This run uses the ASAP7 PDK with modified .lib files. The gates' delay, capacitance and power values were changed, so the results differ from those of the original ASAP7. The other PDK files (.lef, .gds, wire RC) are unchanged.

<file path="config.mk">
export PLATFORM = asap7
export DESIGN_NAME = wb_regfile
export DESIGN_NICKNAME = d
export VERILOG_FILES = /design/src/rtl/wb_regfile.sv
export SDC_FILE = /design/constraint.sdc
export NUM_CORES = 2
export LEC_CHECK = 0
export ABC_AREA = 0
export BUFFER_PORTS_ARGS = -buffer_cell BUFx4_ASAP7_75t_R
export CAP_MARGIN = 25
export CORE_MARGIN = 1
export CORE_UTILIZATION = 55
export CORNER = TC
export CTS_CLUSTER_SIZE = 30
export DETAILED_ROUTE_END_ITERATION = 10
export PLACE_DENSITY = 0.77
export SYNTH_ARGS = -nofsm -noshare
export SYNTH_HDL_FRONTEND = slang
export SYNTH_SLANG_ARGS = --single-unit
export TC_NLDM_LIB_FILES = /design/modified/asap7sc7p5t_AO_RVT_TT_nldm_211120.lib /design/modified/asap7sc7p5t_INVBUF_RVT_TT_nldm_220122.lib /design/modified/asap7sc7p5t_OA_RVT_TT_nldm_211120.lib /design/modified/asap7sc7p5t_SIMPLE_RVT_TT_nldm_211120.lib /design/modified/asap7sc7p5t_SEQ_RVT_TT_nldm_220123.lib
export TNS_END_PERCENT = 20
</file>
<file path="constraint.sdc">
# times in ps, capacitances in fF
create_clock -name clk -period 640 [get_ports clk]
set_input_delay 0 -clock clk [delete_from_list [all_inputs] [get_ports clk]]
set_output_delay 0 -clock clk [all_outputs]
set_load 2 [all_outputs]
</file>
<file path="src/rtl/wb_regfile.sv">
// rtl/wb_regfile.sv - RV32I writeback stage: result select, 32-entry register file, write-first bypass.
// Optional retire counter output RetireCnt is enabled by defining WB_RETIRE_CNT_EN.
module wb_regfile #(
  parameter int XLEN = 32,
  parameter int AW   = 5
) (
  input  logic            clk,
  input  logic            rst_n,
  input  logic            RegWriteW,
  input  logic [1:0]      ResultSrcW,
  input  logic [AW-1:0]   RdW,
  input  logic [XLEN-1:0] ALUResultW,
  input  logic [XLEN-1:0] ReadDataW,
  input  logic [XLEN-1:0] PCPlus4W,
  input  logic [AW-1:0]   A1,
  input  logic [AW-1:0]   A2,
  output logic [XLEN-1:0] RD1,
  output logic [XLEN-1:0] RD2,
`ifdef WB_RETIRE_CNT_EN
  output logic [31:0]     RetireCnt,
`endif
  output logic [XLEN-1:0] ResultW
);

  localparam int DEPTH = 2 ** AW;

  logic [XLEN-1:0] regs [DEPTH];
  logic            commit;

  assign commit = RegWriteW && (RdW != '0);

  always_comb begin
    ResultW = '0;
    case (ResultSrcW)
      2'b00:   ResultW = ALUResultW;
      2'b01:   ResultW = ReadDataW;
      2'b10:   ResultW = PCPlus4W;
      default: ResultW = '0;
    endcase
  end

  // Entry 0 is never written, so it stays at its reset value of zero.
  always_ff @(posedge clk or negedge rst_n) begin
    if (!rst_n) begin
      for (int i = 0; i < DEPTH; i++) begin
        regs[i] <= '0;
      end
    end else if (commit) begin
      regs[RdW] <= ResultW;
    end
  end

  // Bypass is purely combinational so it stays live even while rst_n is low.
  always_comb begin
    RD1 = '0;
    RD2 = '0;
    if (A1 != '0) begin
      RD1 = (commit && (A1 == RdW)) ? ResultW : regs[A1];
    end
    if (A2 != '0) begin
      RD2 = (commit && (A2 == RdW)) ? ResultW : regs[A2];
    end
  end

`ifdef WB_RETIRE_CNT_EN
  always_ff @(posedge clk or negedge rst_n) begin
    if (!rst_n) begin
      RetireCnt <= '0;
    end else if (commit) begin
      RetireCnt <= RetireCnt + 32'd1;
    end
  end
`endif

endmodule
</file>
<file path="asap7_excerpts/config.mk">
# Excerpt of asap7/config.mk
# The design's config.mk overrides what is set with ?=.
export DONT_USE_CELLS          = *x1p*_ASAP7* *xp*_ASAP7*
export DONT_USE_CELLS          += SDF* ICG*
export IO_PLACER_H             ?= M4
export IO_PLACER_V             ?= M5
export MIN_ROUTING_LAYER       ?= M2
export MIN_CLK_ROUTING_LAYER   ?= M4
export MAX_ROUTING_LAYER       ?= M7
</file>
<file path="asap7_excerpts/tech.lef">
# Excerpt of asap7/lef/asap7_tech_1x_201209.lef
LAYER M1
  TYPE ROUTING ;
  DIRECTION VERTICAL ;
  PITCH 0.036 ;
  WIDTH 0.018 ;
END M1
LAYER M2
  TYPE ROUTING ;
  DIRECTION HORIZONTAL ;
  WIDTH 0.018 ;
  PITCH 0.045 0.036 ;
END M2
LAYER M3
  TYPE ROUTING ;
  DIRECTION VERTICAL ;
  PITCH 0.036 ;
  WIDTH 0.018 ;
END M3
LAYER M4
  TYPE ROUTING ;
  DIRECTION HORIZONTAL ;
  PITCH 0.048 ;
  WIDTH 0.024 ;
END M4
LAYER M5
  TYPE ROUTING ;
  DIRECTION VERTICAL ;
  PITCH 0.048 ;
  WIDTH 0.024 ;
END M5
LAYER M6
  TYPE ROUTING ;
  DIRECTION HORIZONTAL ;
  PITCH 0.064 ;
  WIDTH 0.032 ;
END M6
LAYER M7
  TYPE ROUTING ;
  DIRECTION VERTICAL ;
  PITCH 0.064 ;
  WIDTH 0.032 ;
  TYPE ROUTING ;
  DIRECTION VERTICAL ;
END M7
# Excerpt of asap7/lef/asap7sc7p5t_28_R_1x_220121a.lef
SITE asap7sc7p5t
  CLASS CORE ;
  SIZE 0.054 BY 0.270 ;
END asap7sc7p5t
</file>
<file path="asap7_excerpts/setRC.tcl">
# Excerpt of asap7/setRC.tcl
# kohm/um and fF/um, for estimates until the routed wires are extracted.
set_layer_rc -layer M2 -resistance 4.62311E-02 -capacitance 1.84542E-01
set_layer_rc -layer M3 -resistance 3.63251E-02 -capacitance 1.53955E-01
set_layer_rc -layer M4 -resistance 2.03083E-02 -capacitance 1.89434E-01
set_layer_rc -layer M5 -resistance 1.93005E-02 -capacitance 1.71593E-01
set_layer_rc -layer M6 -resistance 1.18619E-02 -capacitance 1.76146E-01
set_layer_rc -layer M7 -resistance 1.25311E-02 -capacitance 1.47030E-01
set_wire_rc -signal -resistance 3.23151E-02 -capacitance 1.73323E-01
set_wire_rc -clock -resistance 5.13971E-02 -capacitance 1.44549E-01
</file>
<file path="asap7_excerpts/modified/cells.lib">
/* modified .lib: these are not the original PDK's values */
/* Excerpt of the modified library that the flow read. It holds, for a selection of cell families,
   the type with the most total area after synthesis. Some cells of the worst setup path after
   layout are included. Some of that path's arcs have their delay table, with only the index points
   near the path's slews and loads. Where several tables fit an arc's edges, the slowest sets its
   delay; tables that set no delay on this path are left out. The other tables are samples, cut to
   their first index points. Units and nominal conditions, the same in each file, are given once.
   Everything else is left out. */
/* /design/modified/asap7sc7p5t_AO_RVT_TT_nldm_211120.lib (modified) */
library (asap7sc7p5t_AO_RVT_TT_nldm_211120) {
  delay_model : table_lookup;
  capacitive_load_unit (1,ff);
  leakage_power_unit : "1pW";
  time_unit : "1ps";
  voltage_unit : "1V";
  nom_voltage : 0.7;
  lu_table_template (delay_template_7x7_x1) {
    variable_1 : input_net_transition;
    variable_2 : total_output_net_capacitance;
  }
  cell (AO21x1_ASAP7_75t_R) {
    area : 0.08748;
    leakage_power () {
      value : 55.8132;
    }
    pin (Y) {
      direction : output;
      function : "(A1 * A2) + (B)";
      max_capacitance : 46.08;
    }
    pin (A1) {
      direction : input;
      capacitance : 0.761754;
    }
    pin (A2) {
      direction : input;
      capacitance : 0.780927;
    }
    pin (B) {
      direction : input;
      capacitance : 0.78191;
    }
  }
  cell (AO221x1_ASAP7_75t_R) {
    area : 0.1458;
    pin (Y) {
      direction : output;
      function : "(A1 * A2) + (B1 * B2) + (C)";
      max_capacitance : 46.08;
      timing () {
        related_pin : "A2";
        timing_sense : positive_unate;
        timing_type : combinational;
        when : "(A1 * B1 * !B2 * !C)";
        cell_fall (delay_template_7x7_x1) {
          index_1 ("40, 80, 160, 320");
          index_2 ("0.72, 1.44");
          values ( \
            "50.8451, 55.8285", \
            "58.7334, 63.9484", \
            "69.9943, 75.5217", \
            "85.5313, 91.6178" \
          );
        }
      }
    }
    pin (A1) {
      direction : input;
      capacitance : 0.646517;
    }
    pin (A2) {
      direction : input;
      capacitance : 0.59952;
    }
    pin (B1) {
      direction : input;
      capacitance : 0.709435;
    }
    pin (B2) {
      direction : input;
      capacitance : 0.664387;
    }
    pin (C) {
      direction : input;
      capacitance : 0.659871;
    }
  }
  cell (AO33x2_ASAP7_75t_R) {
    area : 0.1458;
    pin (Y) {
      direction : output;
      function : "(A1 * A2 * A3) + (B1 * B2 * B3)";
      max_capacitance : 92.16;
      timing () {
        related_pin : "A3";
        timing_sense : positive_unate;
        timing_type : combinational;
        when : "(A1 * A2 * B1 * B2 * !B3)";
        cell_fall (delay_template_7x7_x1) {
          index_1 ("5, 10, 20");
          index_2 ("1.44, 2.88");
          values ( \
            "57.8242, 63.7073", \
            "59.8459, 65.7226", \
            "63.5912, 69.4754" \
          );
        }
      }
    }
    pin (A1) {
      direction : input;
      capacitance : 0.674981;
    }
    pin (A2) {
      direction : input;
      capacitance : 0.587683;
    }
    pin (A3) {
      direction : input;
      capacitance : 0.633166;
    }
    pin (B1) {
      direction : input;
      capacitance : 0.719861;
    }
    pin (B2) {
      direction : input;
      capacitance : 0.641007;
    }
    pin (B3) {
      direction : input;
      capacitance : 0.669977;
    }
  }
}
/* /design/modified/asap7sc7p5t_INVBUF_RVT_TT_nldm_220122.lib (modified) */
library (asap7sc7p5t_INVBUF_RVT_TT_nldm_211120) {
  lu_table_template (delay_template_7x7_x1) {
    variable_1 : input_net_transition;
    variable_2 : total_output_net_capacitance;
  }
  cell (BUFx12_ASAP7_75t_R) {
    area : 0.23328;
    pin (Y) {
      direction : output;
      function : "A";
      max_capacitance : 368.64;
      timing () {
        related_pin : "A";
        timing_sense : positive_unate;
        timing_type : combinational;
        cell_rise (delay_template_7x7_x1) {
          index_1 ("5, 10, 20");
          index_2 ("92.16, 184.32");
          values ( \
            "59.5708, 95.0124", \
            "61.4138, 96.8571", \
            "65.3984, 100.788" \
          );
        }
      }
    }
    pin (A) {
      direction : input;
      capacitance : 1.7457;
    }
  }
  cell (BUFx2_ASAP7_75t_R) {
    area : 0.0729;
    leakage_power () {
      value : 92.7697;
    }
    pin (Y) {
      direction : output;
      function : "A";
      max_capacitance : 92.16;
    }
    pin (A) {
      direction : input;
      capacitance : 0.774705;
    }
  }
  cell (BUFx3_ASAP7_75t_R) {
    area : 0.08748;
    pin (Y) {
      direction : output;
      function : "A";
      max_capacitance : 92.16;
      timing () {
        related_pin : "A";
        timing_sense : positive_unate;
        timing_type : combinational;
        cell_fall (delay_template_7x7_x1) {
          index_1 ("40, 80, 160");
          index_2 ("23.04, 46.08, 92.16");
          values ( \
            "59.0495, 86.5527, 141.501", \
            "69.3099, 96.8243, 151.778", \
            "83.4692, 111.022, 166.041" \
          );
        }
      }
    }
    pin (A) {
      direction : input;
      capacitance : 0.912905;
    }
  }
  cell (BUFx4_ASAP7_75t_R) {
    area : 0.10206;
    pin (Y) {
      direction : output;
      function : "A";
      max_capacitance : 184.32;
      timing () {
        related_pin : "A";
        timing_sense : positive_unate;
        timing_type : combinational;
        cell_fall (delay_template_7x7_x1) {
          index_1 ("10, 20, 40");
          index_2 ("2.88, 5.76");
          values ( \
            "30.6835, 34.6712", \
            "34.6198, 38.6212", \
            "42.8028, 46.7993" \
          );
        }
      }
    }
    pin (A) {
      direction : input;
      capacitance : 0.781189;
    }
  }
  cell (INVx1_ASAP7_75t_R) {
    area : 0.04374;
    leakage_power () {
      value : 20.4635;
    }
    pin (Y) {
      direction : output;
      function : "!A";
      max_capacitance : 46.08;
    }
    pin (A) {
      direction : input;
      capacitance : 0.626127;
    }
  }
  cell (INVx3_ASAP7_75t_R) {
    area : 0.0729;
    pin (Y) {
      direction : output;
      function : "!A";
      max_capacitance : 92.16;
      timing () {
        related_pin : "A";
        timing_sense : negative_unate;
        timing_type : combinational;
        cell_fall (delay_template_7x7_x1) {
          index_1 ("160, 320");
          index_2 ("11.52, 23.04, 46.08");
          values ( \
            "47.6503, 69.0128, 100.234", \
            "63.4189, 92.9931, 135.012" \
          );
        }
      }
    }
    pin (A) {
      direction : input;
      capacitance : 1.78453;
    }
  }
}
/* /design/modified/asap7sc7p5t_OA_RVT_TT_nldm_211120.lib (modified) */
library (asap7sc7p5t_OA_RVT_TT_nldm_211120) {
  lu_table_template (delay_template_7x7_x1) {
    variable_1 : input_net_transition;
    variable_2 : total_output_net_capacitance;
  }
  power_lut_template (power_template_7x7_x1) {
    variable_1 : input_transition_time;
    variable_2 : total_output_net_capacitance;
  }
  cell (OA21x2_ASAP7_75t_R) {
    area : 0.10206;
    leakage_power () {
      value : 67.5724;
    }
    pin (Y) {
      direction : output;
      function : "(A1 * B) + (A2 * B)";
      max_capacitance : 92.16;
      timing () {
        related_pin : "A1";
        timing_sense : positive_unate;
        timing_type : combinational;
        cell_rise (delay_template_7x7_x1) {
          index_1 ("5, 10, 20");
          index_2 ("1.44, 2.88");
          values ( \
            "23.3487, 27.4311", \
            "25.0323, 29.1119", \
            "28.6966, 32.7143" \
          );
        }
      }
      internal_power () {
        related_pin : "B";
        when : "(!A1 * A2)";
        rise_power (power_template_7x7_x1) {
          index_1 ("5, 10, 20");
          index_2 ("1.44, 2.88");
          values ( \
            "0.254015, 0.26629", \
            "0.2486, 0.260505", \
            "0.24248, 0.247992" \
          );
        }
      }
    }
    pin (A1) {
      direction : input;
      capacitance : 0.715542;
    }
    pin (A2) {
      direction : input;
      capacitance : 0.754509;
    }
    pin (B) {
      direction : input;
      capacitance : 0.738724;
    }
  }
}
/* /design/modified/asap7sc7p5t_SIMPLE_RVT_TT_nldm_211120.lib (modified) */
library (asap7sc7p5t_SIMPLE_RVT_TT_nldm_211120) {
  lu_table_template (delay_template_7x7_x1) {
    variable_1 : input_net_transition;
    variable_2 : total_output_net_capacitance;
  }
  power_lut_template (power_template_7x7_x1) {
    variable_1 : input_transition_time;
    variable_2 : total_output_net_capacitance;
  }
  cell (AND2x2_ASAP7_75t_R) {
    area : 0.08748;
    leakage_power () {
      value : 89.8716;
    }
    pin (Y) {
      direction : output;
      function : "(A * B)";
      max_capacitance : 92.16;
      timing () {
        related_pin : "A";
        timing_sense : positive_unate;
        timing_type : combinational;
        cell_fall (delay_template_7x7_x1) {
          index_1 ("80, 160, 320");
          index_2 ("5.76, 11.52");
          values ( \
            "72.4741, 86.5212", \
            "93.382, 107.616", \
            "122.511, 137.433" \
          );
        }
      }
    }
    pin (A) {
      direction : input;
      capacitance : 0.623491;
    }
    pin (B) {
      direction : input;
      capacitance : 0.678955;
    }
  }
  cell (NAND2x1_ASAP7_75t_R) {
    area : 0.08748;
    leakage_power () {
      value : 34.6695;
    }
    pin (Y) {
      direction : output;
      function : "(!A) + (!B)";
      max_capacitance : 46.08;
      timing () {
        related_pin : "A";
        timing_sense : negative_unate;
        timing_type : combinational;
        cell_rise (delay_template_7x7_x1) {
          index_1 ("5, 10");
          index_2 ("0.72, 1.44, 2.88");
          values ( \
            "9.44316, 12.1406, 17.4017", \
            "11.0042, 13.7901, 19.0337" \
          );
        }
      }
      internal_power () {
        related_pin : "B";
        rise_power (power_template_7x7_x1) {
          index_1 ("5, 10");
          index_2 ("0.72, 1.44, 2.88");
          values ( \
            "0.158994, 0.165319, 0.170441", \
            "0.152739, 0.157694, 0.163426" \
          );
        }
      }
    }
    pin (A) {
      direction : input;
      capacitance : 1.41596;
    }
    pin (B) {
      direction : input;
      capacitance : 1.41617;
    }
  }
  cell (NOR2x1_ASAP7_75t_R) {
    area : 0.08748;
    leakage_power () {
      value : 46.7758;
    }
    pin (Y) {
      direction : output;
      function : "(!A * !B)";
      max_capacitance : 46.08;
      timing () {
        related_pin : "A";
        timing_sense : negative_unate;
        timing_type : combinational;
        cell_rise (delay_template_7x7_x1) {
          index_1 ("5, 10");
          index_2 ("0.72, 1.44, 2.88");
          values ( \
            "11.1104, 14.469, 21.0856", \
            "12.9104, 16.2955, 22.9465" \
          );
        }
      }
    }
    pin (A) {
      direction : input;
      capacitance : 1.27173;
    }
    pin (B) {
      direction : input;
      capacitance : 1.29182;
    }
  }
  cell (OR3x1_ASAP7_75t_R) {
    area : 0.08748;
    leakage_power () {
      value : 59.2719;
    }
    pin (Y) {
      direction : output;
      function : "(A) + (B) + (C)";
      max_capacitance : 46.08;
      timing () {
        related_pin : "A";
        timing_sense : positive_unate;
        timing_type : combinational;
        cell_rise (delay_template_7x7_x1) {
          index_1 ("5, 10");
          index_2 ("0.72, 1.44, 2.88");
          values ( \
            "20.4892, 25.2021, 34.1583", \
            "23.0698, 27.7737, 36.7441" \
          );
        }
      }
    }
    pin (A) {
      direction : input;
      capacitance : 0.757132;
    }
    pin (B) {
      direction : input;
      capacitance : 0.707919;
    }
    pin (C) {
      direction : input;
      capacitance : 0.708285;
    }
  }
  cell (TIEHIx1_ASAP7_75t_R) {
    area : 0.04374;
    leakage_power () {
      value : 0.394575;
    }
    pin (H) {
      direction : output;
      function : "1";
    }
  }
  cell (XOR2x2_ASAP7_75t_R) {
    area : 0.16038;
    leakage_power () {
      value : 90.9321;
    }
    pin (Y) {
      direction : output;
      function : "(A * !B) + (!A * B)";
      max_capacitance : 92.16;
      timing () {
        related_pin : "A";
        timing_sense : positive_unate;
        timing_type : combinational;
        when : "!B";
        cell_rise (delay_template_7x7_x1) {
          index_1 ("5, 10");
          index_2 ("1.44, 2.88, 5.76");
          values ( \
            "31.5803, 36.9362, 46.1153", \
            "33.2341, 38.5863, 47.7653" \
          );
        }
      }
    }
    pin (A) {
      direction : input;
      capacitance : 1.13263;
    }
    pin (B) {
      direction : input;
      capacitance : 1.1956;
    }
  }
}
/* /design/modified/asap7sc7p5t_SEQ_RVT_TT_nldm_220123.lib (modified) */
library (asap7sc7p5t_SEQ_RVT_TT_nldm_220123) {
  lu_table_template (delay_template_7x7) {
    variable_1 : input_net_transition;
    variable_2 : total_output_net_capacitance;
  }
  power_lut_template (passive_power_template_7x1) {
    variable_1 : input_transition_time;
  }
  cell (DFFASRHQNx1_ASAP7_75t_R) {
    area : 0.37908;
    leakage_power () {
      value : 138.506;
    }
    pin (QN) {
      direction : output;
      function : "IQN";
      max_capacitance : 46.08;
      timing () {
        related_pin : "CLK";
        timing_sense : non_unate;
        timing_type : rising_edge;
        cell_rise (delay_template_7x7) {
          index_1 ("5, 10");
          index_2 ("0.72, 1.44");
          values ( \
            "65.1332, 71.7202", \
            "67.3236, 73.9084" \
          );
        }
      }
    }
    pin (CLK) {
      direction : input;
      capacitance : 0.453641;
      internal_power () {
        when : "(!D * !RESETN * !SETN * !QN)";
        rise_power (passive_power_template_7x1) {
          index_1 ("5, 10");
          values ( \
            "0.328427, 0.324853" \
          );
        }
      }
    }
    pin (D) {
      direction : input;
      capacitance : 0.550445;
    }
    pin (RESETN) {
      direction : input;
      capacitance : 0.724994;
    }
    pin (SETN) {
      direction : input;
      capacitance : 1.05786;
    }
    ff (IQN,IQNN) {
      clear : "!SETN";
      clocked_on : "CLK";
      next_state : "!D";
      preset : "!RESETN";
    }
  }
}
</file>
The following results are with the modified .lib, not the original.
======== Word-level counts from Yosys, hierarchy flattened ========
Index checks and enable logic that the tools add are counted.
operators by class
  multiplexer cells ....................... 14
  bitwise logic cells ..................... 3
  reduce and logical (&&, ||, !) cells .... 8
  shift-type cells ........................ 0
  equality and inequality tests ........... 4
  add/subtract/negate cells ............... 0
  order comparisons ....................... 4
  div/mod/pow operators ................... 0
  $mul .................................... 0
operators with widths
  kind                                                         number
  bitwise mux 1024 bit                                         1
  binary-select mux 32 bit (select 5 bit)                      2
  two-way mux 32 bit                                           9
  demux 32 bit (select 5 bit)                                  1
  case mux 32 bit (3 select lines)                             1
  greater-or-equal comparator 6 bit (second input constant)    3
  NOT 5 -> 6 bit                                               3
  nonzero test 5 bit                                           3
  == test 5 bit                                                2
  less-than comparator 6 x 1 -> 1 bit (second input constant)  1
  logical AND 1 bit                                            4
  == test 2 x 1 -> 1 bit (second input constant)               1
  == test 2 bit (second input constant)                        1
  zero test 2 bit                                              1
storage, ports and cells
  register bits after elaboration ......... 1024
  RAM bits ................................ 0
  memories kept ........................... 0
  memory bits (read-only) ................. 0
  bits in latches ......................... 0
  word-level logic and storage cells ...... 65
  input port bits ......................... 116
  output and inout port bits .............. 96

======== Depth between registers and ports, before layout ========
  depth in word-level cells ............... 6
  gate-level depth with buffers ........... 10
  mapped depth without buffers ............ 6

======== Worst setup path after synthesis ========
Ideal clock, no wire load.
  kind .................................... reg-to-output
  start point ............................. reg regs[417] (netlist bit)
  end point ............................... out RD1[1]
  buffers on the path ..................... 0
  stages on the path, launching flop included .. 7
  required time ........................... 640.0 ps
  slack ................................... 318.8 ps
  data arrival time ....................... 321.2 ps
  path through ............................ DFFASRHQNx1 > OR2x2 > OA211x2 > AO21x1 > OA211x2 > OR4x1 > NAND2x1
between the ends
  cells in the longest elaborated chain, start to end .. 5
RTL lines
  what                                                    line  text
  from (decl)                                             27    logic [XLEN-1:0] regs [DEPTH];
  from (signal, indexed assignment)                       49    regs[RdW] <= ResultW;
  binary-select mux 32 bit (select 5 bit)                 58    RD1 = (commit && (A1 == RdW)) ? ResultW : regs[A1];
  two-way mux 32 bit (implied by the code) (2 in series)  58
  two-way mux 32 bit                                      58
  two-way mux 32 bit                                      57    if (A1 != '0) begin
  to (decl)                                               17    output logic [XLEN-1:0] RD1,
No other way between the ends. The select of a mux whose other input is x is not followed.

======== Final worst setup path ========
  start point ............................. in A2[0]
  end point ............................... out RD2[11]
between the ends
  cells in the longest elaborated chain, start to end .. 6
  elaborated cells on any way between the ends .. 9
  those cells by class .................... 1 x eq/ne; 5 x mux; 1 x bitwise; 2 x reduce/logical
RTL lines
  what                                                    line  text
  from (decl)                                             16    input logic [AW-1:0] A2,
  NOT 5 -> 6 bit (implied by the code)                    61    RD2 = (commit && (A2 == RdW)) ? ResultW : regs[A2];
  binary-select mux 32 bit (select 5 bit)                 61
  two-way mux 32 bit (implied by the code) (2 in series)  61
  two-way mux 32 bit                                      61
  two-way mux 32 bit (*)                                  60    if (A2 != '0) begin
  to (decl)                                               18    output logic [XLEN-1:0] RD2,
Mark *: on every way between the ends. The rest lies on a longest branch, timed or not. The select of a mux whose other input is x is not followed.

======== The excerpt's cells in the synthesized netlist ========
cells by type
  library cell                   number  area (um^2)
  DFFASRHQNx1                    992     376.047
  NAND2x1                        1390    121.597
  OA21x2                         1136    115.940
  AO21x1                         657     57.474
  BUFx2                          646     47.093
  INVx1                          533     23.313
  AND2x2                         184     16.096
  OR3x1                          145     12.685
  NOR2x1                         94      8.223
  BUFx3                          88      7.698
  AO221x1                        52      7.582
  AO33x2                         25      3.645
  XOR2x2                         8       1.283
  INVx3                          1       0.073
  TIEHIx1                        1       0.044
  types not in the excerpt (28)  1267    147.156
  all cells                      7219    945.950

======== Worst setup path after layout, arc by arc ========
Extracted parasitics: loads include the wires, and delays are computed at the effective capacitance, not at the whole load.
start of the path
  kind .................................... input-to-output
  arrival at the input port ............... 0.0 ps
arcs
  library cell  arc      edges         input wire delay (ps)  input slew (ps)  load (fF)  cell delay (ps)  arrival at the output (ps)
  BUFx12        A to Y   rise to rise  0.3                    0.8              116.53     32.1             32.3
  INVx3         A to Y   rise to fall  80.7                   269.9            38.48      105.1            218.1
  AND2x2        A to Y   fall to fall  4.7                    154.8            8.66       98.0             320.8
  BUFx3         A to Y   fall to fall  0.6                    55.8             28.10      54.3             375.6
  AO221x1       A2 to Y  fall to fall  19.9                   104.9            0.73       62.3             457.8
  AO33x2        A3 to Y  fall to fall  0.1                    19.0             0.82       60.7             518.5
  AND2x2        B to Y   fall to fall  0.0                    19.6             0.78       32.4             551.0
  AO22x1        B2 to Y  fall to fall  0.1                    19.3             2.92       51.1             602.2
  BUFx4         A to Y   fall to fall  0.8                    36.7             2.24       40.5             643.5
end of the path
  data arrival time ....................... 643.7 ps
  required time ........................... 640.0 ps
  slack ................................... -3.7 ps

The following results are with the modified .lib, not the original.
==> results.py <==
metrics = {
    "grt": {
        "grt.overflow.total": 0,
        "grtUsageTotal_pct": 19.4,
        "grt_start_max_net_pins": 138,
        "grt_pass1_vias": 65600,
        "grt_pass1_wl_mm": 44.2,
    },
    "timing": {
        "skew_ps": 0,
        "drv_slew": 0,
        "timing.fmax_mhz": 1550,
        "maxSlewHeadroom_pct": 0.494,
        "fin_crit_sh_pct": 101,
        "period_minus_slack_ps": 644,
        "finalSetupViolCount": 3,
        "setup_ws_ps": -3.67,
        "rsz0062_at_grt": "false",
        "worst_pin_slew_ps": 318,
        "hold_violations": 0,
    },
    "placed_design": {
        "place_inst": 8309,
        "hpwl_mm": 19.8,
        "place.gp.congestion": 0.623,
        "io_buffers": 211,
        "place_area_um2": 994,
    },
    "yosys": {
        "synthMostInstantiatedCell": "NAND2x1",
        "synth.largest_area_cell": "DFFASRHQNx1",
        "synth.top_cell.area_share_pct": 39.8,
        "synthTopCellsByCount": "1390 x NAND2x1, 1136 x OA21x2, 992 x DFFASRHQNx1, 743 x OA211x2, 657 x AO21x1",
        "yosys_warnings": 1,
        "synth_seq_area_share_pct": 39.8,
        "synth.area.top_cells": "DFFASRHQNx1 40%, NAND2x1 13%, OA21x2 12%, OA211x2 9.2%, AO21x1 6.1%",
        "synth_cell_type_count": 43,
        "syn_inst": 7219,
        "synthFlopType": "DFFASRHQNx1",
        "async_flop_share_pct": 100,
        "syn_area_per_cell_um2": 0.131,
        "synthesis.area_um2": 946,
        "synth.ff_latch_count": 992,
    },
    "cts": {
        "cts_tree": "built",
        "clk_pin_slew_ps": 24,
        "h-tree-depth": 2,
        "cts_sinks": 992,
        "cts_buffer_depth": 3,
        "cts_root_buffer": "BUFx8",
        "insertion_delay_ps": 133,
        "numCtsBuffers": 43,
    },
    "detailed_routing": {
        "vias": 79300,
        "postRouteAntennaNets": 0,
        "viasPerCell": 9.38,
        "first_iter_violations": 3226,
        "wirelength_mm": 32.0,
        "wl_per_cell_um": 3.78,
        "drc": 0,
        "drt-pass1-iter-count": 5,
    },
    "floorplanning": {
        "dieArea_mm2": 0.00189,
        "num_rows": 153,
        "die_height_um": 43.5,
        "ios": 212,
        "die_w_um": 43.5,
        "initial_core_util_pct": 55.3,
        "fp.coreArea_mm2": 0.00171,
    },
    "hold_path": {
        "worstHoldPathType": "input pin to flop",
        "min_path_cells": 4,
        "holdPathEnd": "regs[99]",
        "hp-start": "ALUResultW[3]",
    },
    "power": {
        "vdd_ir_drop_max_uv": 3580,
        "p_leak_uw": 0.339,
        "powerDensity_mw_per_mm2": 7090,
    },
    "outcome": {
        "failed_checks": "setup timing",
        "status": "finished with violations",
    },
    "cells_and_area": {
        "drive_gt1_share_pct": 35.8,
        "largestRegisters": "regs: 992 flops",
        "antenna_cells": 0,
        "final_cells": 8454,
        "seq_area_um2": 376,
        "fin_area_mm2": 0.00102,
        "regMostFlops": "regs",
        "multi_input_area_um2": 489,
        "largest_reg_flops": 992,
        "synthToLayoutAreaGrowth_pct": 7.49,
        "nFillCells": 8841,
        "nNetsFinal": 8156,
    },
    "critical_path": {
        "start_kind": "input pin",
        "cp_cell_sequence": "BUFx12 -> INVx3 -> AND2x2 -> BUFx3 -> AO221x1 -> AO33x2 -> AND2x2 -> AO22x1 -> BUFx4",
        "reg2reg_from": "regs[139]",
        "crit_buf_inv": 4,
        "crit_family": "buffers and inverters",
        "arrival_ps": 644,
        "rrSetupSlack_ps": 454,
        "timing.rr.end": "regs[139]",
        "crit_type": "input pin to output port",
        "path_common_cell": "AND2x2",
        "cp_slowest_cell": "INVx3",
        "cp_slowest_stage_delay_ps": 105,
        "cp-end-kind": "output port",
        "cp_max_fo": 77,
        "ff2ff_path_depth": 3,
        "cp_data_required_time_ps": 640,
    },
    "flow_run": {
        "maxCapViolations": 0,
    },
}
-- per-layer routing --
| metal | wire (um) | global-route usage, % | part of all wire (%) |
|---|---|---|---|
| M6 | 167 | 0.661 | 0.52 |
| M5 | 1340 | 4.77 | 4.2 |
| M7 | 15 | 0.0786 | 0.047 |
| M4 | 7330 | 9.48 | 23 |
| M2 | 8350 | 43.7 | 26 |
| M3 | 14800 | 37.8 | 46 |
-- worst max path at each step --
stage	from	endpoint	cells past startpoint
6_report	A2[0]	RD2[11]	9
5_1_grt	A2[0]	RD2[4]	9
4_1_cts	A2[0]	RD2[11]	9
3_3_place_gp	A2[0]	RD2[11]	9
2_1_floorplan	regs[417]	RD1[1]	6
3_5_place_dp	A2[0]	RD2[4]	9
-- what timing repair did --
| action | CTS | global route |
|---|---|---|
| hold buffers | 67 | 0 |
| setup buffers | 0 | 0 |
| hold endpoints to repair | 803 | 0 |
-- report_power, final --
group	internal (uW)	switching (uW)
combinational	1530	1180
sequential	2820	517
clock	474	688
total	4820	2380
-- cell type report --
| class | instances | share of cell area, % |
|---|---|---|
| multi-input combinational | 4932 | 48.1 |
| sequential | 992 | 37.0 |
| timing repair buffer | 543 | 5.55 |
| tie | 992 | 4.27 |
| inverter | 536 | 2.33 |
| clock buffer | 57 | 1.46 |
| tap | 383 | 1.10 |
| clock inverter | 19 | 0.252 |
-- cells in the final DEF, fill, tap and decap left out, types with 36 or more instances in the layout --
cell type       n
NAND2x1      1390
OA21x2       1136
DFFASRHQNx1   992
TIEHIx1       992
OA211x2       743
AO21x1        657
INVx1         532
BUFx4         206
AND2x2        184
BUFx3         177
OR3x1         145
OR2x2         101
OR4x1          98
NOR2x1         94
BUFx6f         89
BUFx2          66
AO221x1        52
AOI21x1        51
OAI21x1        40
BUFx16f        39
AO22x1         36
-- worst min-delay path, stage by stage --
cell,delay (ps)
BUFx4,24
AO21x1,30
AO22x2,58
OA21x2,42
-- kinds of logic after synthesis --
kind of cell	synth area share [%]
other cells	0.00462
xor+xnor	0.170
simple gates	19.2
flops	39.8
compound gates	32.3
buf+inv	8.63
-- metrics by stage --
stage / util, % / total power (uW) / hold slack [ps] / setup WS, ps / TNS (ps)
2_1_floorplan: - / 5680 / -26.9 / 319 / 0
3_3_place_gp: 58.1 / 6000 / 6.32 / 66.6 / 0
3_5_place_dp: 58.1 / 6030 / 6.42 / 60.2 / 0
4_1_cts: 59.4 / 7140 / 0.524 / 60.5 / 0
5_1_grt: 59.4 / 7330 / 3.78 / 15.7 / 0
6_report: 59.4 / 7210 / 8.29 / -3.67 / -8.43
(Power assumes the default switching activity.)
